**src/rtl/dcache_flush_walker.sv**
```systemverilog
// Flush/fence walker for the dcache (dirty,valid) state array: visits every set
// once, writes back dirty+valid lines, then cleans or invalidates them in place.
module dcache_flush_walker #(
  parameter int AW = 5,
  parameter int DW = 2
) (
  input  logic          clk,
  input  logic          rst,
  input  logic          flush_req,
  input  logic          inval,
  output logic          busy,
  output logic          done,
  output logic [AW+2:0] wb_count,
  output logic [AW-1:0] sram_index,
  output logic [1:0]    sram_way,
  output logic [DW-1:0] sram_din,
  output logic          sram_we,
  output logic          sram_en,
  input  logic [DW-1:0] sram_dout0,
  input  logic [DW-1:0] sram_dout1,
  input  logic [DW-1:0] sram_dout2,
  input  logic [DW-1:0] sram_dout3,
  output logic          wb_valid,
  input  logic          wb_ready,
  output logic [AW-1:0] wb_index,
  output logic [1:0]    wb_way
);

  typedef enum logic [2:0] {
    S_IDLE, S_READ, S_CHECK, S_WB, S_CLR, S_NEXT, S_DONE
  } state_e;

  state_e               state_q;
  logic                 inval_q;
  logic [AW-1:0]        idx_q;
  logic [1:0]           way_q;
  logic [3:0][DW-1:0]   st_q;
  logic [AW+2:0]        wb_cnt_q;
  logic                 busy_q, done_q, wb_valid_q, sram_en_q, sram_we_q;
  logic [AW-1:0]        sram_index_q, wb_index_q;
  logic [1:0]           sram_way_q, wb_way_q;
  logic [DW-1:0]        sram_din_q;

  logic [DW-1:0]        cur_d;
  logic                 last_way_d;
  logic                 last_set_d;
  logic [DW-1:0]        clr_din_d;

  assign cur_d      = st_q[way_q];
  assign last_way_d = (way_q == 2'd3);
  assign last_set_d = (idx_q == {AW{1'b1}});
  assign clr_din_d  = inval_q ? DW'(0) : DW'(1);

  always_ff @(posedge clk) begin
    if (rst) begin
      state_q      <= S_IDLE;
      inval_q      <= 1'b0;
      idx_q        <= '0;
      way_q        <= '0;
      st_q         <= '0;
      wb_cnt_q     <= '0;
      busy_q       <= 1'b0;
      done_q       <= 1'b0;
      wb_valid_q   <= 1'b0;
      sram_en_q    <= 1'b0;
      sram_we_q    <= 1'b0;
      sram_din_q   <= '0;
      sram_index_q <= '0;
      sram_way_q   <= '0;
      wb_index_q   <= '0;
      wb_way_q     <= '0;
    end else begin
      // Array strobes are single-cycle; states that need them re-assert below.
      sram_en_q  <= 1'b0;
      sram_we_q  <= 1'b0;
      sram_din_q <= '0;
      done_q     <= 1'b0;
      unique case (state_q)
        S_IDLE: begin
          if (flush_req) begin
            inval_q      <= inval;
            idx_q        <= '0;
            way_q        <= '0;
            wb_cnt_q     <= '0;
            busy_q       <= 1'b1;
            sram_en_q    <= 1'b1;
            sram_index_q <= '0;
            sram_way_q   <= '0;
            state_q      <= S_READ;
          end
        end
        S_READ: begin
          st_q    <= {sram_dout3, sram_dout2, sram_dout1, sram_dout0};
          way_q   <= '0;
          state_q <= S_CHECK;
        end
        S_CHECK: begin
          // A dirty-but-invalid line (10) is treated as absent.
          if (cur_d[1] && cur_d[0]) begin
            wb_valid_q <= 1'b1;
            wb_index_q <= idx_q;
            wb_way_q   <= way_q;
            state_q    <= S_WB;
          end else if (inval_q && cur_d[0]) begin
            sram_en_q    <= 1'b1;
            sram_we_q    <= 1'b1;
            sram_index_q <= idx_q;
            sram_way_q   <= way_q;
            sram_din_q   <= clr_din_d;
            state_q      <= S_CLR;
          end else if (last_way_d) begin
            state_q <= S_NEXT;
          end else begin
            way_q <= way_q + 2'd1;
          end
        end
        S_WB: begin
          if (wb_ready) begin
            wb_valid_q   <= 1'b0;
            wb_cnt_q     <= wb_cnt_q + (AW+3)'(1);
            sram_en_q    <= 1'b1;
            sram_we_q    <= 1'b1;
            sram_index_q <= idx_q;
            sram_way_q   <= way_q;
            sram_din_q   <= clr_din_d;
            state_q      <= S_CLR;
          end
        end
        S_CLR: begin
          if (last_way_d) begin
            state_q <= S_NEXT;
          end else begin
            way_q   <= way_q + 2'd1;
            state_q <= S_CHECK;
          end
        end
        S_NEXT: begin
          if (last_set_d) begin
            busy_q  <= 1'b0;
            done_q  <= 1'b1;
            state_q <= S_DONE;
          end else begin
            idx_q        <= idx_q + AW'(1);
            sram_en_q    <= 1'b1;
            sram_index_q <= idx_q + AW'(1);
            sram_way_q   <= '0;
            state_q      <= S_READ;
          end
        end
        S_DONE: state_q <= S_IDLE;
        default: state_q <= S_IDLE;
      endcase
    end
  end

  assign busy       = busy_q;
  assign done       = done_q;
  assign wb_count   = wb_cnt_q;
  assign sram_index = sram_index_q;
  assign sram_way   = sram_way_q;
  assign sram_din   = sram_din_q;
  assign sram_we    = sram_we_q;
  assign sram_en    = sram_en_q;
  assign wb_valid   = wb_valid_q;
  assign wb_index   = wb_index_q;
  assign wb_way     = wb_way_q;

endmodule

```
**config.mk**
```make
export PLATFORM = ihp-sg13g2
export DESIGN_NAME = dcache_flush_walker
export DESIGN_NICKNAME = d
export VERILOG_FILES = /design/src/rtl/dcache_flush_walker.sv
export SDC_FILE = /design/constraint.sdc
export NUM_CORES = 1
export LEC_CHECK = 0
export BUFFER_PORTS_ARGS = -buffer_cell sg13g2_buf_2
export CAP_MARGIN = 20
export CORE_ASPECT_RATIO = 1.2
export CORE_MARGIN = 20
export CORE_UTILIZATION = 50
export DETAILED_ROUTE_END_ITERATION = 12
export PLACE_DENSITY = 0.73
export SLEW_MARGIN = 20
export SYNTH_ARGS = -nofsm -noshare
export SYNTH_HDL_FRONTEND = slang
export SYNTH_SLANG_ARGS = --single-unit
```
**constraint.sdc**
```tcl
create_clock -name clk -period 1.7 [get_ports clk]
set_clock_uncertainty 0.05 [all_clocks]
set_input_delay 0.17 -clock clk [delete_from_list [all_inputs] [get_ports clk]]
set_output_delay 0.17 -clock clk [all_outputs]
set_load 0.01 [all_outputs]
```
==> results of run 1 <==
==> through the flow <==
step                utilization, %  instances
floorplan                        -        337
global placement              59.6        381
detailed placement            59.6        381
CTS                           61.2        391
global route                  61.2        391
finish                        61.2        391
==> area by class of cell <==
class / instances / area (um2)
timing repair buffer: 63 / 530
clock inverter: 1 / 5.44
inverter: 8 / 43.5
sequential: 47 / 2300
clock buffer: 9 / 131
multi-input combinational: 215 / 2060
fill: 510 / 3440
tie: 48 / 348
==> worst min-delay path by stage <==
stage                    endpoint     startpoint  cells past startpoint  slack, ns
detailed placement  sram_index[1]  sram_index[1]                      2       0.24
finish                    st_q[5]  sram_dout2[1]                      3       0.05
global placement    sram_index[4]  sram_index[4]                      2       0.23
floorplan             sram_din[0]       wb_ready                      2       0.22
global route              st_q[1]  sram_dout0[1]                      3       0.04
CTS                       st_q[3]  sram_dout1[1]                      3       0.04
==> where the power goes <==
part | internal, mW | switching, mW
Combinational | 0.373 | 0.505
Clock | 0.196 | 0.235
Sequential | 1.68 | 0.0632
Total | 2.25 | 0.804
==> cells in the mapped netlist (8+ instances only) <==
master and instances:
nand2_1 32, nand3_1 13, o21ai_1 22, nor2_1 19, nor2b_1 10, dfrbpq_1 47
nor3_1 11, buf_1 16, and2_1 8, a21oi_1 44, nand2b_1 11, inv_1 8
==> flip-flops by register name, indices dropped and copies added (netlist names), 2 cells and up <==
register and count:
sram_way 2, wb_way 2, idx_q 5, state_q 3
st_q 8, wb_index 5, way_q 2, wb_count 8
sram_index 5
==> layer usage <==
layer	vias to the layer above	routed length [um]	track usage [%]
Metal3	51	3670	9.66
Metal1	1205	-	-
Metal2	1020	4420	16.3
Metal5	-	0	0
Metal4	0	286	0.199
==> worst reg2reg max path: stages, from the launching register on <==
cell and delay [ns]:
dfrbpq_1 0.29, mux4_1 0.34, nand4_1 0.13, and3_1 0.18, buf_1 0.16, nand4_1 0.15, a21oi_1 0.10
==> kinds of logic (layout without fill, tap and decap cells) <==
logic type                after synthesis  count (layout)  synth area share, %
and+or+nand+nor                       136             136                 26.7
AOI/OAI and AO/OA                      71              71                 14.4
DFF                                    47              47                 50.1
buffers and inverters                  27              81                 4.62
muxes                                   6               6                 3.24
other                                   2              48                0.316
xor gates and xnor gates                2               2                0.632
==> impl_metrics.ini, run 1 <==
[sta]
setup_viol = 0
layout_setup_ws_ns = 0.181
worst_slew_pin_slew_ns = 0.347
drv_fanout = 0
rsz0062_at_grt = false
max_freq_mhz = 658
hold_viol = 0
fin_crit_sh_pct = 89.4
setup_tns_ns = 0
finalMaxSlewViolations = 0
relSlewSlack_pct = 86.2
holdWs_ns = 0.0486
period_needed_ns = 1.52

[worst_setup_path]
cp.arrival_ns = 1.57
reg2reg_to = sram_way[1]
crit_family = simple AND/OR/NAND/NOR gates
path_max_fanout = 7
critPathMostFrequentCell = nand4_1
crit_start = way_q[0]
crit_chain = mux4_1 -> nand4_1 -> and3_1 -> buf_1 -> nand4_1 -> a21oi_1
cp.depth = 6
cp_num_buf_inv = 1
ff2ff_setup_slack_ns = 0.18
slowest_delay_ns = 0.34
start_kind = flop
ff2ff_path_depth = 6
critPathCapture = sram_way[1]
r2r-start = way_q[0]
crit_slowest_cell = mux4_1
end_kind = flop
cp.required_ns = 1.75
critical_path_class = reg2reg

[final_layout]
final_cell_mix = dfrbpq_1 (47), tiehi (47), a21oi_1 (44)
drive_gt1_share_pct = 12.8
antennaDiodeCount = 0
syn_to_final_growth_pct = 18.1
num-nets-final = 405
fin_area_um2 = 5420

[place]
place_congestion = 0.499
port_buffers = 40
dp.final_hpwl_um = 6610
pre_cts_slack_ns = 0.201
place_area_um2 = 5290

[synth]
ys_seq_area_share_pct = 50.1
synth_top_area_share_pct = 50.1
synth_area_leaders = dfrbpq_1 (50%), a21oi_1 (8.7%), nand2_1 (5.1%), o21ai_1 (4.3%), nor2_1 (3.0%)
synth_cells = 291
synth_area_um2 = 4590
synthFlopType = dfrbpq_1
yosysUniqueCellTypes = 32
synth_area_leader_cell = dfrbpq_1
ys_seq_elements = 47
ys_warn_count = 1
synth.avg_cell_area_um2 = 15.8

[clock_network]
clock_path_buffers = 2
clkTransAtPathRegs_ns = 0.05
hold_buffers = 0
cts_setup_buffers = 0
cts_made_buffers = 9
cts_tree = done
cts_htree_levels = 3
cts-root-buf = buf_4
clk_latency_ns = 0.24
ctsResizeCount = 0
cts_sinks = 47

[global_routing]
track_usage_pct = 6.36
antenna_found_initial = 0
grt_max_degree = 9
grt_pass1_wl_um = 13300
grt_pass1_vias = 2216
grt_overflow_total = 0

[power]
ir_worst_vdd_uv = 9140
total_power_mw = 3.05
power_density_nw_per_um2 = 563
leakage_nw = 229

[detailed_routing]
vias_per_cell = 5.82
first_pass_iters = 4
wl_um = 8380
drc = 0
via_count = 2276
drtIter0Drc = 130
wire_per_inst_um = 21.4
ant_nets = 0

[floorplan]
rows = 27
io-pin-count = 42
core-area_um2 = 8870
start_util_pct = 51.8
die-area_um2 = 18500
die_x_um = 127
fp.dieH_um = 145
taps = 0

[job]
max_cap_violations = 0

[run_status]
outcome = completed

[hold_path]
min_path_type = in2reg
Note: power is estimated with default switching activity, not from simulation.
==> run 2, diff against run 1 <==
--- a/config.mk
+++ b/config.mk
@@ -9,9 +9,8 @@
 export CAP_MARGIN = 20
 export CORE_ASPECT_RATIO = 1.2
 export CORE_MARGIN = 20
-export CORE_UTILIZATION = 50
+export CORE_UTILIZATION = 30
 export DETAILED_ROUTE_END_ITERATION = 12
-export PLACE_DENSITY = 0.73
 export SLEW_MARGIN = 20
 export SYNTH_ARGS = -nofsm -noshare
 export SYNTH_HDL_FRONTEND = slang
==> impl_metrics.ini, run 2 (synthesis results as in run 1) <==
[run_status]
outcome = completed

[worst_setup_path]
cp.required_ns = 1.75
crit_slowest_cell = mux4_1
cp_num_buf_inv = 1
crit_chain = mux4_1 -> nand4_1 -> and3_1 -> buf_1 -> a21oi_1 -> nor3_1
end_kind = flop
critical_path_class = reg2reg
path_max_fanout = 6
start_kind = flop
cp.arrival_ns = 1.50
slowest_delay_ns = 0.34
crit_family = simple AND/OR/NAND/NOR gates

[global_routing]
grt_max_degree = 9
grt_pass1_vias = 2277
grt_overflow_total = 0
grt_pass1_wl_um = 14000
antenna_found_initial = 0
track_usage_pct = 4.65

[power]
internal_power_mw = 2.24
sw_frac_of_total_pct = 26.6
ir_worst_vdd_uv = 5530
p_switching_mw = 0.814
power_density_nw_per_um2 = 565
leakage_nw = 601
share_seq_of_total_power_pct = 57.4
clock_power_share_pct = 14.4
comb_power_share_pct = 28.2

[detailed_routing]
drc = 0
ant_nets = 0
metal3RoutedLength_um = 3970
via_count = 2294
wl_metal4_um = 232
wl_um = 8910
wire_per_inst_um = 22.9
first_pass_iters = 4
wl_metal2_um = 4710
vias_per_cell = 5.90
drtIter0Drc = 103

[clock_network]
clk_latency_ns = 0.23
cts_sinks = 47
clock_path_buffers = 2
cts_made_buffers = 9
clkTransAtPathRegs_ns = 0.05
cts_tree = done
cts_setup_buffers = 0
hold_buffers = 0
ctsResizeCount = 0
cts_htree_levels = 3
cts-root-buf = buf_4

[sta]
layout_setup_ws_ns = 0.256
finalMaxSlewViolations = 0
relSlewSlack_pct = 88.4
hold_viol = 0
worst_slew_pin_slew_ns = 0.290
fin_crit_sh_pct = 84.9
setup_viol = 0
max_freq_mhz = 692
drv_fanout = 0
rsz0062_at_grt = false
period_needed_ns = 1.44
setup_tns_ns = 0

[floorplan]
io-pin-count = 42
die-area_um2 = 26800
core-area_um2 = 14900
taps = 0
die_x_um = 153
rows = 35
start_util_pct = 30.9
fp.dieH_um = 176

[place]
place_congestion = 0.503
port_buffers = 40
dp_cells = 379
dp.final_hpwl_um = 6980
pre_cts_slack_ns = 0.254

[final_layout]
syn_to_final_growth_pct = 17.8
n_fill_cell = 1001
antennaDiodeCount = 0
finalNonFillerCells = 389
final_cell_mix = dfrbpq_1 (47), tiehi (47), a21oi_1 (44)
drive_gt1_share_pct = 13.1
num-nets-final = 403

[hold_path]
min_path_type = in2reg

[job]
max_cap_violations = 0
run 2: changes by cell type in the layout (fill, tap and decap cells not counted), sizes merged:
cell,previous run,this run
buf,72,70
run 2: final cells by class:
cell class | instances | area (um2) | area share (%)
Clock buffer | 9 | 131 | 2.41
Clock inverter | 1 | 5.44 | 0.101
Inverter | 8 | 43.5 | 0.805
Multi-Input combinational cell | 215 | 2060 | 38.1
Sequential cell | 47 | 2300 | 42.6
Tie cell | 48 | 348 | 6.44
Timing Repair Buffer | 61 | 517 | 9.56
run 2: worst register-to-register path: stages (launching register included):
cell and delay, ns:
dfrbpq_1 0.29, mux4_1 0.34, nand4_1 0.10, and3_1 0.18
buf_1 0.15, a21oi_1 0.09, nor3_1 0.11
run 2: worst paths after layout:
| path | start | end | slack, ns | cells after the start |
|---|---|---|---|---|
| worst max-delay path | way_q[0] | sram_index[1] | 0.26 | 6 |
| worst min-delay path | sram_dout2[0] | st_q[4] | 0.05 | 3 |
| worst max register to register | way_q[0] | sram_index[1] | 0.26 | 6 |
| worst min register to register | sram_index[4] | sram_index[4] | 0.25 | 2 |
run 2: layer usage:
| layer | track usage, % | vias to the layer above | share of wire, % |
|---|---|---|---|
| Metal1 | - | 1199 | - |
| Metal2 | 12.1 | 1031 | 53 |
| Metal3 | 7.10 | 62 | 45 |
| Metal4 | 0 | 2 | 2.6 |
| Metal5 | 0 | - | 0.067 |
run 2: power by group through the flow:
stage	clock, mW	combinational, mW	sequential [mW]
final	0.441	0.864	1.75
after CTS	0.460	0.855	1.76
after detailed placement	0	0.851	1.78
after global routing	0.494	0.947	1.77
after global placement	0	0.849	1.77
after floorplan	0	0.667	1.75
run 2: stage by stage:
| stage | util, % | total power [mW] | hold slack [ns] | area (um2) |
|---|---|---|---|---|
| 2_1_floorplan | - | 2.42 | 0.224 | 4930 |
| 3_3_place_gp | 35.5 | 2.62 | 0.232 | 5270 |
| 3_5_place_dp | 35.5 | 2.63 | 0.236 | 5270 |
| 4_1_cts | 36.4 | 3.07 | 0.0376 | 5410 |
| 5_1_grt | 36.4 | 3.21 | 0.0304 | 5410 |
| 6_report | 36.4 | 3.06 | 0.0522 | 5410 |
==> run 3, diff against run 2 <==
--- a/config.mk
+++ b/config.mk
@@ -5,6 +5,7 @@
 export SDC_FILE = /design/constraint.sdc
 export NUM_CORES = 1
 export LEC_CHECK = 0
+export ABC_AREA = 1
 export BUFFER_PORTS_ARGS = -buffer_cell sg13g2_buf_2
 export CAP_MARGIN = 20
 export CORE_ASPECT_RATIO = 1.2
==> constraint.sdc (replaced) <==
create_clock -name clk -period 1.42 [get_ports clk]
set_clock_uncertainty 0.05 [all_clocks]
set_input_delay 0.142 -clock clk [delete_from_list [all_inputs] [get_ports clk]]
set_output_delay 0.142 -clock clk [all_outputs]
set_load 0.01 [all_outputs]
==> impl_metrics.ini, run 3 <==
[global_routing]
grt_max_degree = 9
track_usage_pct = 4.64
grt_pass1_vias = 2275
grt_most_used_layer = Metal2
grt_use_metal2_pct = 11.9
grt_overflow_total = 0
antenna_found_initial = 0
globalRoutemetal4Util_pct = 0
grt_pass1_wl_um = 14000
grt_use_metal3_pct = 7.25

[synth]
synth_area_leader_cell = dfrbpq_1
synth_cells = 310
ys_seq_elements = 47
synth.avg_cell_area_um2 = 14.4
ys_warn_count = 1
yosysUniqueCellTypes = 26
synthFlopType = dfrbpq_1
ys_top_cells_by_count = a21oi_1 (47), dfrbpq_1 (47), nand2_1 (47)
synth_area_um2 = 4470
synth_top_area_share_pct = 51.5
synth_area_leaders = dfrbpq_1 (51%), a21oi_1 (9.5%), nand2_1 (7.6%), nor2_1 (6.5%), o21ai_1 (4.5%)
ys_seq_area_share_pct = 51.5

[floorplan]
io-pin-count = 42
fp.dieH_um = 174
taps = 0
die-area_um2 = 26300
rows = 34
die_x_um = 151
core-area_um2 = 14300
start_util_pct = 31.4

[final_layout]
syn_to_final_growth_pct = 20.3
drive_gt1_share_pct = 18.4
n_fill_cell = 948
finalNonFillerCells = 419
antennaDiodeCount = 0
fin_util_pct = 37.8
num-nets-final = 433
fin_area_um2 = 5380
final_cell_mix = nand2_1 (47), a21oi_1 (47), tiehi (47)

[detailed_routing]
via_count = 2201
wire_per_inst_um = 20.3
first_pass_iters = 4
drtIter0Drc = 86
ant_nets = 0
drc = 0
vias_per_cell = 5.25
wl_um = 8510

[place]
place_area_um2 = 5170
dp.final_hpwl_um = 6920
port_buffers = 40
pre_cts_slack_ns = 0.102
dp_cells = 402
place_congestion = 0.493

[job]
max_cap_violations = 0

[power]
total_power_mw = 4.07
clock_power_share_pct = 12.8
sw_frac_of_total_pct = 29.8
p_switching_mw = 1.21
internal_power_mw = 2.86
power_density_nw_per_um2 = 756
share_seq_of_total_power_pct = 54.9
ir_worst_vdd_uv = 11400
comb_power_share_pct = 32.2
leakage_nw = 568

[sta]
holdWs_ns = 0.0499
hold_viol = 0
rsz0062_at_grt = false
period_needed_ns = 1.29
drv_fanout = 0
layout_setup_ws_ns = 0.133
finalMaxSlewViolations = 0
worst_slew_pin_slew_ns = 0.178
setup_tns_ns = 0
relSlewSlack_pct = 92.9
max_freq_mhz = 777
fin_crit_sh_pct = 90.6
setup_viol = 0

[clock_network]
cts_htree_levels = 3
clk_latency_ns = 0.23
cts-root-buf = buf_4
cts_made_buffers = 9
cts_tree = done
clock_path_buffers = 2
cts_sinks = 47
clkTransAtPathRegs_ns = 0.04

[worst_setup_path]
end_kind = flop
cp.arrival_ns = 1.34
start_kind = flop
path_max_fanout = 6
cp.required_ns = 1.48
critical_path_class = reg2reg

[hold_path]
min_path_type = in2reg

[run_status]
outcome = completed
## run 3: worst paths after layout
| kind | cells after the start | startpoint | slack (ns) | to |
|---|---|---|---|---|
| max reg2reg | 11 | way_q[1] | 0.13 | sram_way[0] |
| max | 11 | way_q[1] | 0.13 | sram_way[0] |
| min | 2 | rst | 0.05 | wb_valid |
| min reg2reg | 1 | wb_count[7] | 0.25 | wb_count[7] |
## run 3: layer usage
layer / up-vias / wire length (um)
Metal4: 4 / 150
Metal3: 39 / 3570
Metal5: - / 13
Metal1: 1204 / -
Metal2: 954 / 4780
## run 3: cell families (layout without fill, tap and decap cells)
logic type / Yosys count / after routing / synth area share [%]
other: 2 / 48 / 0.324
AO/OA/AOI/OAI: 70 / 70 / 14.3
flip-flops: 47 / 47 / 51.5
AND/OR/NAND/NOR: 142 / 142 / 26.2
buffers and inverters: 48 / 111 / 7.42
XOR/XNOR: 1 / 1 / 0.324
## run 3: critical path, stage by stage (launching register included)
cell,delay [ns]
dfrbpq_1,0.25
inv_1,0.10
nand3_1,0.09
nand2_2,0.10
nand2_2,0.05
nor2_2,0.04
nor2_2,0.14
inv_4,0.05
nor2b_2,0.10
buf_2,0.11
nor2_1,0.03
nor2_1,0.05
## run 3: repair_timing
action                                  CTS  global route
gates resized for setup                   0             5
setup buffers                             0             7
hold buffers                              0             0
endpoints found under the setup margin    0             9
## run 3: power by group through the flow
stage / registers, mW / clock network, mW / logic, mW
2_1_floorplan: 2.25 / 0 / 0.918
6_report: 2.24 / 0.522 / 1.31
4_1_cts: 2.24 / 0.548 / 1.26
3_5_place_dp: 2.26 / 0 / 1.25
5_1_grt: 2.25 / 0.590 / 1.49
3_3_place_gp: 2.26 / 0 / 1.24
## run 3: area by class of cell
class / count / area, um2 / share of cell area [%]
flip-flops and latches: 47 / 2300 / 42.8
multi-input cells: 213 / 1830 / 34.0
repair buffers: 62 / 533 / 9.91
tie cells: 48 / 348 / 6.47
inverters: 39 / 229 / 4.25
clock buffers: 9 / 131 / 2.43
clock inverters: 1 / 5.44 / 0.101
